$ cat src/rtl/instr_prefetch_buffer.sv
// Instruction-fetch front end: owns the PC, reads a 1-cycle-latency instruction memory,
// queues returned instructions in a small FIFO and redirects the PC on jump instructions.
module instr_prefetch_buffer #(
    parameter int         DEPTH       = 4,
    parameter logic [7:0] RESET_PC    = 8'h00,
    parameter logic [1:0] JUMP_OPCODE = 2'b11
) (
    input  logic                     clk,
    input  logic                     reset,
    output logic                     imem_rd_en,
    output logic [7:0]               imem_addr,
    input  logic [7:0]               imem_rdata,
    output logic [7:0]               out_instr,
    output logic                     out_valid,
    input  logic                     out_ready,
    output logic [$clog2(DEPTH):0]   fifo_count
);

    localparam int PTR_W = $clog2(DEPTH);
    localparam int CNT_W = PTR_W + 1;

    logic [7:0]       pc;
    logic             inflight;
    logic [7:0]       inflight_addr;
    logic             squash;

    logic [7:0]       fifo_mem [DEPTH];
    logic [PTR_W-1:0] rd_ptr;
    logic [PTR_W-1:0] wr_ptr;

    logic             push_now;
    logic             pop_now;
    logic             is_jump;
    logic [CNT_W:0]   demand;
    logic [7:0]       ret_next;
    logic [7:0]       jump_target;

    // A returning read is counted twice in the room check, which keeps one slot of slack
    // so the FIFO can never overflow even while a read is outstanding.
    always_comb begin
        push_now    = inflight && !squash;
        pop_now     = out_valid && out_ready;
        is_jump     = push_now && (imem_rdata[7:6] == JUMP_OPCODE);
        ret_next    = inflight_addr + 8'd1;
        jump_target = {ret_next[7:6], imem_rdata[5:0]};
        demand      = (CNT_W+1)'(fifo_count) + (CNT_W+1)'(inflight) + (CNT_W+1)'(push_now);
        imem_rd_en  = !reset && (demand < (CNT_W+1)'(DEPTH));
    end

    assign imem_addr = pc;
    assign out_valid = (fifo_count != '0);
    assign out_instr = fifo_mem[rd_ptr];

    // A jump redirects the PC; the read issued alongside it fetched the wrong address,
    // so it is flagged and its data dropped when it returns.
    always_ff @(posedge clk) begin
        if (reset) begin
            pc            <= RESET_PC;
            inflight      <= 1'b0;
            inflight_addr <= '0;
            squash        <= 1'b0;
        end else begin
            inflight <= imem_rd_en;
            if (imem_rd_en) begin
                inflight_addr <= pc;
            end
            if (is_jump) begin
                pc <= jump_target;
            end else if (imem_rd_en) begin
                pc <= pc + 8'd1;
            end
            if (is_jump && imem_rd_en) begin
                squash <= 1'b1;
            end else if (inflight && squash) begin
                squash <= 1'b0;
            end
        end
    end

    always_ff @(posedge clk) begin
        if (reset) begin
            rd_ptr     <= '0;
            wr_ptr     <= '0;
            fifo_count <= '0;
        end else begin
            if (push_now) begin
                wr_ptr <= wr_ptr + PTR_W'(1);
            end
            if (pop_now) begin
                rd_ptr <= rd_ptr + PTR_W'(1);
            end
            case ({push_now, pop_now})
                2'b10:   fifo_count <= fifo_count + CNT_W'(1);
                2'b01:   fifo_count <= fifo_count - CNT_W'(1);
                default: fifo_count <= fifo_count;
            endcase
        end
    end

    always_ff @(posedge clk) begin
        if (!reset && push_now) begin
            fifo_mem[wr_ptr] <= imem_rdata;
        end
    end

endmodule

$ cat config.mk
export PLATFORM = ihp-sg13g2
export DESIGN_NAME = instr_prefetch_buffer
export DESIGN_NICKNAME = d
export VERILOG_FILES = /design/src/rtl/instr_prefetch_buffer.sv
export SDC_FILE = /design/constraint.sdc
export NUM_CORES = 1
export LEC_CHECK = 0
export BUFFER_PORTS_ARGS = -buffer_cell sg13g2_buf_4
export CORE_MARGIN = 20
export CORE_UTILIZATION = 40
export DETAILED_ROUTE_END_ITERATION = 12
export GPL_ROUTABILITY_DRIVEN = 0
export GPL_TIMING_DRIVEN = 0
export PLACE_DENSITY_LB_ADDON = 0.25
export SYNTH_ARGS = -nofsm -noshare
export SYNTH_HDL_FRONTEND = slang
export SYNTH_SLANG_ARGS = --single-unit
$ cat constraint.sdc
create_clock -name clk -period 2.2 [get_ports clk]
set_clock_uncertainty 0.15 [all_clocks]
set_input_delay 0.44 -clock clk [delete_from_list [all_inputs] [get_ports clk]]
set_output_delay 0.44 -clock clk [all_outputs]
set_load 0.01 [all_outputs]
==> results of run 1 <==
stage by stage:
step	worst slack (ns)	power, W
after floorplan	0.624	0.00216
after global placement	0.432	0.00234
after detailed placement	0.304	0.00237
after CTS	0.215	0.00324
after global routing	0.130	0.00333
final	0.236	0.00321
logic make-up (layout without fill, tap and decap cells):
group                     count (synthesis)  after routing
other                                     1             59
and+or+nand+nor                          59             59
AOI/OAI and AO/OA                        32             32
xor gates and xnor gates                 15             15
muxes                                    40             40
buffers and inverters                    20             78
DFF                                      59             59
layout make-up:
class | instances | area, µm² | share of cell area [%]
clock inverter | 5 | 27.2 | 0.428
buffer | 10 | 112 | 1.77
tie | 59 | 428 | 6.74
inverter | 10 | 59.9 | 0.942
timing repair buffer | 36 | 479 | 7.54
multi-input combinational | 146 | 1960 | 30.9
sequential | 59 | 2890 | 45.5
clock buffer | 17 | 392 | 6.17
sequential cells by signal, summed over array words and instances (netlist names), named ones only:
register / flops
fifo_count: 3
rd_ptr: 2
inflight: 1
fifo_mem: 32
squash: 1
imem_addr: 8
inflight_addr: 8
wr_ptr: 2
per-layer routing:
layer / routed length (µm) / GRT usage, %
Metal2: 4790 / 13.8
Metal3: 3550 / 7.86
Metal4: 61 / 0
Metal5: 0 / 0
worst max-delay path: stages, from the launching register on:
cell	delay (ns)
dfrbpq_1	0.22
or2_1	0.13
a21o_2	0.16
inv_4	0.05
buf_8	0.07
buf_1	0.17
buf_2	0.14
buf_4	0.09
layout by cell type, fill, tap and decap left out, types with 3 or more instances in the layout:
master    count
nor4_2        3
buf_2         4
buf_1        10
mux4_1        8
nand3_1       7
tiehi        59
xor2_1       10
mux2_1       32
and2_1        7
nand4_1       6
nand2b_1      3
inv_1        14
nor2_1        7
o21ai_1      19
dfrbpq_1     59
nand2_1      16
buf_8        18
nor3_1        6
xnor2_1       5
a21oi_1      10
buf_4        31
final timing paths:
path	start	to	slack [ns]	depth (start not counted)
worst min-delay path	inflight_addr[2]	inflight_addr[2]	0.15	2
worst min register to register	inflight_addr[2]	inflight_addr[2]	0.15	2
worst max-delay path	fifo_count[2]	imem_rd_en	0.24	7
worst max register to register	fifo_count[2]	inflight_addr[4]	0.66	9
where the power goes:
group          internal [W]  total [W]  switching (W)
clock network      0.000553   0.000861       0.000307
logic              0.000304   0.000484       0.000179
registers           0.00177    0.00186      0.0000935
total               0.00262    0.00321       0.000580
==> impl_metrics.env, run 1 <==
export IMPL_status="finished with violations"
export IMPL_violations="fanout limit"
export IMPL_wirelength_mm=8.39
export IMPL_cts_buffers=17
export IMPL_rsz0062_at_grt="false"
export IMPL_yosysTopAreaCell="dfrbpq_1"
export IMPL_holdWs_ns=0.147
export IMPL_n_fill_cell=643
export IMPL_final_area_um2=6350
export IMPL_power_density_nw_per_um2=504
export IMPL_ant_nets=0
export IMPL_arrival_ns=1.37
export IMPL_peakVddDrop_v=0.00449
export IMPL_final_setup_tns_ns=0
export IMPL_cts_root_buf="buf_4"
export IMPL_placementRows=28
export IMPL_ioPinCount=32
export IMPL_drv_cap=0
export IMPL_drv_slew=0
export IMPL_synth_compound_area_share_pct=6.05
export IMPL_dpl_cell_area_um2=5930
export IMPL_area_growth_pct=26.2
export IMPL_synth_comb_area_leader="multiplexers"
export IMPL_final_setup_viol_count=0
export IMPL_synth_avg_cell_area_um2=22.3
export IMPL_grt_pass1_wl_mm=13.2
export IMPL_final_util_pct=53.7
export IMPL_vias=1822
export IMPL_synthCells=226
export IMPL_ys_seq_elements=59
export IMPL_hold_class="register to register"
export IMPL_cts_clk_slew_worst_paths_ns=0.03
export IMPL_avgRoutedWirePerCell_um=24.5
export IMPL_cts_sinks=59
export IMPL_synthXorXnorAreaFrac_pct=4.32
export IMPL_synthSimpleGateAreaFrac_pct=11.1
export IMPL_yosysWarningCount=1
export IMPL_clock_path_buffers=2
export IMPL_drive_above_1_share_pct=17.5
export IMPL_synthTopCellsByCount="59 x dfrbpq_1, 32 x mux2_1, 19 x o21ai_1"
export IMPL_dpl_cell_count=320
export IMPL_min_period_over_period_pct=89.3
export IMPL_yosysSeqAreaShare_pct=57.4
export IMPL_firstDrtPassIters=4
export IMPL_grt_pass1_vias=1957
export IMPL_relSlewSlack_pct=73.4
export IMPL_n_tap_cell=0
export IMPL_drv_fanout=1
export IMPL_crit_type="register to primary output"
export IMPL_grtUsageTotal_pct=5.23
export IMPL_post_cts_setup_buffers=0
export IMPL_post_route_drc_count=0
export IMPL_die_x_um=152
export IMPL_cts_tree="built"
export IMPL_coreArea_um2=11800
export IMPL_netlist_area_um2=5030
export IMPL_timing_fmax_mhz=509
export IMPL_first_iter_violations=79
export IMPL_yosysMostFrequentCell="dfrbpq_1"
export IMPL_grt_ovfl_total=0
export IMPL_startpoint_type="register"
export IMPL_period_minus_slack_ns=1.96
export IMPL_antenna_found_initial=0
export IMPL_insertion_delay_ns=0.33
export IMPL_synthFlopType="dfrbpq_1"
export IMPL_cp_data_required_time_ns=1.61
export IMPL_n_antenna_cell=0
export IMPL_p_leak_nw=382
export IMPL_io_buffer_count=30
export IMPL_hold_buffers=0
export IMPL_grt_max_degree=17
export IMPL_die_area_um2=23200
export IMPL_layout_nets=350
export IMPL_synth_area_leaders="dfrbpq_1 57%, mux2_1 12%, mux4_1 6.1%"
export IMPL_fin_cells=342
export IMPL_hpwl_mm=6.24
export IMPL_ys_types=28
export IMPL_htree_num_levels=4
export IMPL_start_util_pct=42.5
export IMPL_synthMuxAreaShare_pct=17.6
export IMPL_cts_resized=0
export IMPL_dieHeight_um=152
export IMPL_synth_top_cell_area_share_pct=57.4
export IMPL_finalHoldViolations=0
export IMPL_vias_per_cell=5.33
export IMPL_end_kind="primary output"
export IMPL_worstMarginPinSlew_ns=0.666
export IMPL_worst_path_max_fanout=8
Power figures use the tool's default switching activity.
==> run 2, diff against run 1 <==
- PLACE_DENSITY: not set -> 0.7
- PLACE_DENSITY_LB_ADDON: 0.25 -> not set
==> run 2 against run 1 <==
The flow still finishes with violations (fanout limit). Power decreased by 0.17%. Worst hold slack got worse by 0.0021 ns. Clock-buffer cell count unchanged. Highest routed layer unchanged. Global-route usage decreased by 0.060 points. Non-clock buffer count unchanged. Maximum frequency increased by 0.62%.
==> impl_metrics.env, run 2 (synthesis gave the netlist of run 1 again) <==
export IMPL_fin_cells=342
export IMPL_layout_nets=350
export IMPL_p_leak_nw=386
export IMPL_die_x_um=152
export IMPL_finalHoldViolations=0
export IMPL_dieHeight_um=152
export IMPL_cpPeakStageDelay_ns=0.23
export IMPL_dpl_cell_count=320
export IMPL_grt_pass1_vias=1989
export IMPL_grtUsageTotal_pct=5.17
export IMPL_layout_common_cells="59 x dfrbpq_1, 59 x tiehi, 32 x mux2_1, 31 x buf_4, 19 x o21ai_1"
export IMPL_cp_data_required_time_ns=1.61
export IMPL_power_switching_w=0.000574
export IMPL_timing_fmax_mhz=512
export IMPL_largest_reg_flops=32
export IMPL_arrival_ns=1.36
export IMPL_antenna_found_initial=0
export IMPL_post_route_drc_count=0
export IMPL_crit_family="buffers and inverters"
export IMPL_whs_path_depth=2
export IMPL_n_antenna_cell=0
export IMPL_r2r_cells=9
export IMPL_cp_depth=7
export IMPL_vias_per_cell=5.39
export IMPL_start_util_pct=42.5
export IMPL_crit_type="register to primary output"
export IMPL_min_period_over_period_pct=88.7
export IMPL_status="finished with violations"
export IMPL_critPathSlowestCell="dfrbpq_1"
export IMPL_final_setup_viol_count=0
export IMPL_area_growth_pct=26.2
export IMPL_pwr_share_clk_pct=27.0
export IMPL_power_w=0.00320
export IMPL_end_kind="primary output"
export IMPL_period_minus_slack_ns=1.95
export IMPL_globalRoutemetal4Util_pct=0
export IMPL_use_metal3_pct=7.70
export IMPL_final_setup_tns_ns=0
export IMPL_cts_resized=0
export IMPL_violations="fanout limit"
export IMPL_ant_nets=0
export IMPL_first_iter_violations=140
export IMPL_cp_cell_sequence="nand2b_1, a21o_2, inv_4, buf_8, buf_1, buf_2, buf_4"
export IMPL_p_sw_share_pct=17.9
export IMPL_peakVddDrop_v=0.00302
export IMPL_vias=1844
export IMPL_drv_fanout=1
export IMPL_drv_slew=0
export IMPL_clock_path_buffers=2
export IMPL_top_usage_layer="Metal2"
export IMPL_hpwl_mm=6.07
export IMPL_grt_max_degree=17
export IMPL_insertion_delay_ns=0.33
export IMPL_grt_util_metal2_pct=13.7
export IMPL_wirelength_mm=8.21
export IMPL_holdWs_ns=0.145
export IMPL_hold_class="register to register"
export IMPL_drv_cap=0
export IMPL_crit_buf_inv=5
export IMPL_top_register="fifo_mem"
export IMPL_startpoint_type="register"
export IMPL_ioPinCount=32
export IMPL_worst_path_max_fanout=8
export IMPL_cts_root_buf="buf_4"
export IMPL_coreArea_um2=11800
export IMPL_io_buffer_count=30
export IMPL_n_fill_cell=618
export IMPL_post_cts_setup_buffers=0
export IMPL_relSlewSlack_pct=76.2
export IMPL_worstMarginPinSlew_ns=0.597
export IMPL_die_area_um2=23200
export IMPL_htree_num_levels=4
export IMPL_hold_buffers=0
export IMPL_drive_above_1_share_pct=17.5
export IMPL_cts_clk_slew_worst_paths_ns=0.03
export IMPL_pwr_share_seq_pct=58.1
export IMPL_combPwrFrac_pct=15.0
export IMPL_cts_tree="built"
export IMPL_firstDrtPassIters=4
export IMPL_rsz0062_at_grt="false"
export IMPL_n_tap_cell=0
export IMPL_avgRoutedWirePerCell_um=24.0
export IMPL_grt_ovfl_total=0
export IMPL_power_density_nw_per_um2=504
export IMPL_p_int_w=0.00263
export IMPL_grt_pass1_wl_mm=13.1
export IMPL_cts_buffers=17
export IMPL_cts_sinks=59
export IMPL_placementRows=28
-- run 2: cell counts in the layout (fill, tap and decap cells not counted) --
No cell type changed its count.
-- run 2: power by group through the flow --
stage	sequential, W	combinational, W	clock (W)
finish	0.00186	0.000479	0.000863
global route	0.00188	0.000524	0.000923
CTS	0.00186	0.000488	0.000877
detailed placement	0.00187	0.000484	0
global placement	0.00187	0.000471	0
floorplan	0.00185	0.000313	0
-- run 2: final cells by class --
type                       instances  area [µm²]  area share [%]
inverter                          10        59.9           0.942
multi-input combinational        146        1960            30.9
tie                               59         428            6.74
timing repair buffer              36         479            7.54
sequential                        59        2890            45.5
clock inverter                     5        27.2           0.428
clock buffer                      17         392            6.17
buffer                            10         112            1.77
-- run 2: worst reg2reg max path, delay by kind of cell (launching register included) --
family	cells	stage delay, ns
buffers and inverters	5	0.59
DFF	1	0.23
AOI/OAI and AO/OA	2	0.22
and+or+nand+nor	2	0.20
-- run 2: worst paths after layout --
path                 endpoint             start  slack, ns
max                imem_rd_en     fifo_count[0]       0.25
min          inflight_addr[3]  inflight_addr[3]       0.15
max reg2reg  inflight_addr[4]     fifo_count[0]       0.68
min reg2reg  inflight_addr[3]  inflight_addr[3]       0.15
-- run 2: metrics by stage --
stage	cell area (µm²)	util [%]	setup WS, ns
3_3_place_gp	5890	49.8	0.443
2_1_floorplan	5460	-	0.624
3_5_place_dp	5930	50.1	0.313
5_1_grt	6350	53.7	0.137
4_1_cts	6350	53.7	0.230
6_report	6350	53.7	0.248
-- run 2: metal layers --
layer | wire length, µm | vias to the layer above | share of wire (%)
Metal1 | - | 1022 | -
Metal2 | 4640 | 802 | 57
Metal3 | 3490 | 20 | 43
Metal4 | 74 | 0 | 0.90
Metal5 | 0 | - | 0
==> run 3, diff against run 2 <==
- ABC_AREA: not set -> 1
==> run 3 against run 2 <==
Wire length grew 23%. Combinational power is 71% higher. Non-clock buffer count up 13. Highest routed layer unchanged. Clock-buffer cell count is the same. Cell count up 35%. Clock power fell by 0.5%. Largest power group unchanged. The flow still finishes with violations (fanout limit). Worst hold slack lost 0.019 ns.
==> impl_metrics.env, run 3 <==
export IMPL_first_iter_violations=125
export IMPL_synth_area_leaders="dfrbpq_1 55%, nand2_1 11%, o21ai_1 7.6%"
export IMPL_end_kind="primary output"
export IMPL_die_x_um=154
export IMPL_p_leak_nw=400
export IMPL_peakVddDrop_v=0.00460
export IMPL_clock_path_buffers=2
export IMPL_n_fill_cell=731
export IMPL_drv_cap=0
export IMPL_crit_type="register to primary output"
export IMPL_grtUsageTotal_pct=5.98
export IMPL_netlist_area_um2=5240
export IMPL_layout_common_cells="82 x nand2_1, 59 x dfrbpq_1, 59 x tiehi, 44 x o21ai_1, 37 x buf_4"
export IMPL_period_minus_slack_ns=2.03
export IMPL_dieHeight_um=154
export IMPL_avgRoutedWirePerCell_um=21.9
export IMPL_finalHoldViolations=0
export IMPL_final_setup_viol_count=0
export IMPL_ioPinCount=32
export IMPL_yosysMostFrequentCell="nand2_1"
export IMPL_cts_root_buf="buf_4"
export IMPL_drv_fanout=1
export IMPL_placementRows=29
export IMPL_layout_nets=468
export IMPL_start_util_pct=41.8
export IMPL_grt_max_degree=17
export IMPL_post_cts_setup_buffers=0
export IMPL_synthFlopType="dfrbpq_1"
export IMPL_cts_clk_slew_worst_paths_ns=0.03
export IMPL_io_buffer_count=31
export IMPL_final_area_um2=6610
export IMPL_n_antenna_cell=0
export IMPL_violations="fanout limit"
export IMPL_grt_pass1_vias=2501
export IMPL_cts_sinks=59
export IMPL_wirelength_mm=10.1
export IMPL_ys_seq_elements=59
export IMPL_final_common_cell="nand2_1"
export IMPL_antenna_found_initial=0
export IMPL_yosysWarningCount=1
export IMPL_htree_num_levels=4
export IMPL_dpl_cell_area_um2=6190
export IMPL_cp_data_required_time_ns=1.61
export IMPL_coreArea_um2=12500
export IMPL_synthCells=338
export IMPL_synth_top_cell_area_share_pct=55.2
export IMPL_yosysSeqAreaShare_pct=55.2
export IMPL_yosysTopAreaCell="dfrbpq_1"
export IMPL_grt_pass1_wl_mm=15.6
export IMPL_final_setup_tns_ns=0
export IMPL_drv_slew=0
export IMPL_ant_nets=0
export IMPL_n_tap_cell=0
export IMPL_ys_types=24
export IMPL_synth_avg_cell_area_um2=15.5
export IMPL_cts_tree="built"
export IMPL_synthTopCellsByCount="82 x nand2_1, 59 x dfrbpq_1, 44 x o21ai_1"
export IMPL_die_area_um2=23900
export IMPL_relSlewSlack_pct=88.2
export IMPL_post_route_drc_count=0
export IMPL_worst_path_max_fanout=8
export IMPL_grt_ovfl_total=0
export IMPL_top_register="fifo_mem"
export IMPL_largest_reg_flops=32
export IMPL_hold_class="primary input to register"
export IMPL_drive_above_1_share_pct=16.1
export IMPL_arrival_ns=1.44
export IMPL_firstDrtPassIters=4
export IMPL_area_growth_pct=26.2
export IMPL_insertion_delay_ns=0.33
export IMPL_worstMarginPinSlew_ns=0.296
export IMPL_min_period_over_period_pct=92.4
export IMPL_status="finished with violations"
export IMPL_power_density_nw_per_um2=564
export IMPL_hold_buffers=0
export IMPL_rsz0062_at_grt="false"
export IMPL_timing_fmax_mhz=492
export IMPL_startpoint_type="register"
export IMPL_hpwl_mm=7.64
export IMPL_vias_per_cell=5.35
export IMPL_vias=2459
export IMPL_cts_buffers=17
-- run 3: changes by cell type after synthesis, moves of 5 or more --
cell / delta
mux2_1: -32
nor2_1: +9
a22oi_1: +11
mux4_1: -8
and2_1: -7
nand3_1: +12
buf_4: +5
inv_1: +21
nor2_2: +6
nand2_1: +66
o21ai_1: +25
xor2_1: -10
a21oi_1: +21
-- run 3: worst max-delay path: stages, from the launching register on --
cell,delay [ns]
dfrbpq_1,0.16
buf_1,0.16
inv_2,0.12
buf_2,0.14
buf_1,0.20
nand2_1,0.08
a22oi_1,0.12
buf_4,0.13
-- run 3: what timing repair did --
item | CTS | global route
resized for setup | 0 | 1
endpoints found under the hold margin | 0 | 0
endpoints found under the setup margin | 0 | 4
-- run 3: worst paths after layout --
| kind | start | endpoint | slack (ns) | cells after the start |
|---|---|---|---|---|
| worst max-delay path | register | out_instr[5] | 0.17 | 7 |
| worst min-delay path | reset | register | 0.13 | 2 |
| worst max register to register | fifo_count[1] | inflight_addr[4] | 0.70 | 10 |
| worst min register to register | fifo_mem[1][2] | fifo_mem[1][2] | 0.14 | 2 |
-- run 3: area by class of cell --
| type | instances | area [µm²] | share of cell area, % |
|---|---|---|---|
| Sequential cell | 59 | 2890 | 43.7 |
| Multi-Input combinational cell | 228 | 1960 | 29.7 |
| Timing Repair Buffer | 42 | 530 | 8.01 |
| Tie cell | 59 | 428 | 6.48 |
| Clock buffer | 17 | 392 | 5.93 |
| Inverter | 33 | 194 | 2.94 |
| Buffer | 17 | 187 | 2.83 |
| Clock inverter | 5 | 27.2 | 0.412 |
-- run 3: logic make-up (layout without fill, tap and decap cells) --
logic type / Yosys count / after routing / share of synthesized area (%)
AO/OA/AOI/OAI: 86 / 86 / 15.3
XOR/XNOR: 3 / 3 / 0.831
buffers and inverters: 50 / 114 / 7.24
flip-flops: 59 / 59 / 55.2
other: 1 / 59 / 0.139
AND/OR/NAND/NOR: 139 / 139 / 21.4
-- run 3: per-layer routing --
layer / share of wire, % / track usage [%] / wire length (µm)
Metal4: 3.4 / 0.0771 / 345
Metal2: 53 / 14.8 / 5340
Metal5: 0 / 0 / 0
Metal3: 43 / 9.69 / 4370
-- run 3: power by group --
| part | internal [W] | switching, W | total [W] |
|---|---|---|---|
| combinational | 0.000381 | 0.000440 | 0.000820 |
| sequential | 0.00192 | 0.000129 | 0.00205 |
| clock | 0.000553 | 0.000305 | 0.000859 |
| total | 0.00286 | 0.000874 | 0.00373 |
-- run 3: through the flow --
step / worst slack (ns) / instances / hold slack, ns / util (%) / power (W)
final: 0.167 / 460 / 0.126 / 52.8 / 0.00373
after global routing: 0.00987 / 460 / 0.104 / 52.8 / 0.00391
after CTS: 0.0811 / 460 / 0.119 / 52.8 / 0.00376
after detailed placement: 0.440 / 438 / 0.131 / 49.4 / 0.00289
after global placement: 0.586 / 427 / 0.128 / 48.8 / 0.00285
after floorplan: 0.910 / 396 / 0.118 / - / 0.00252
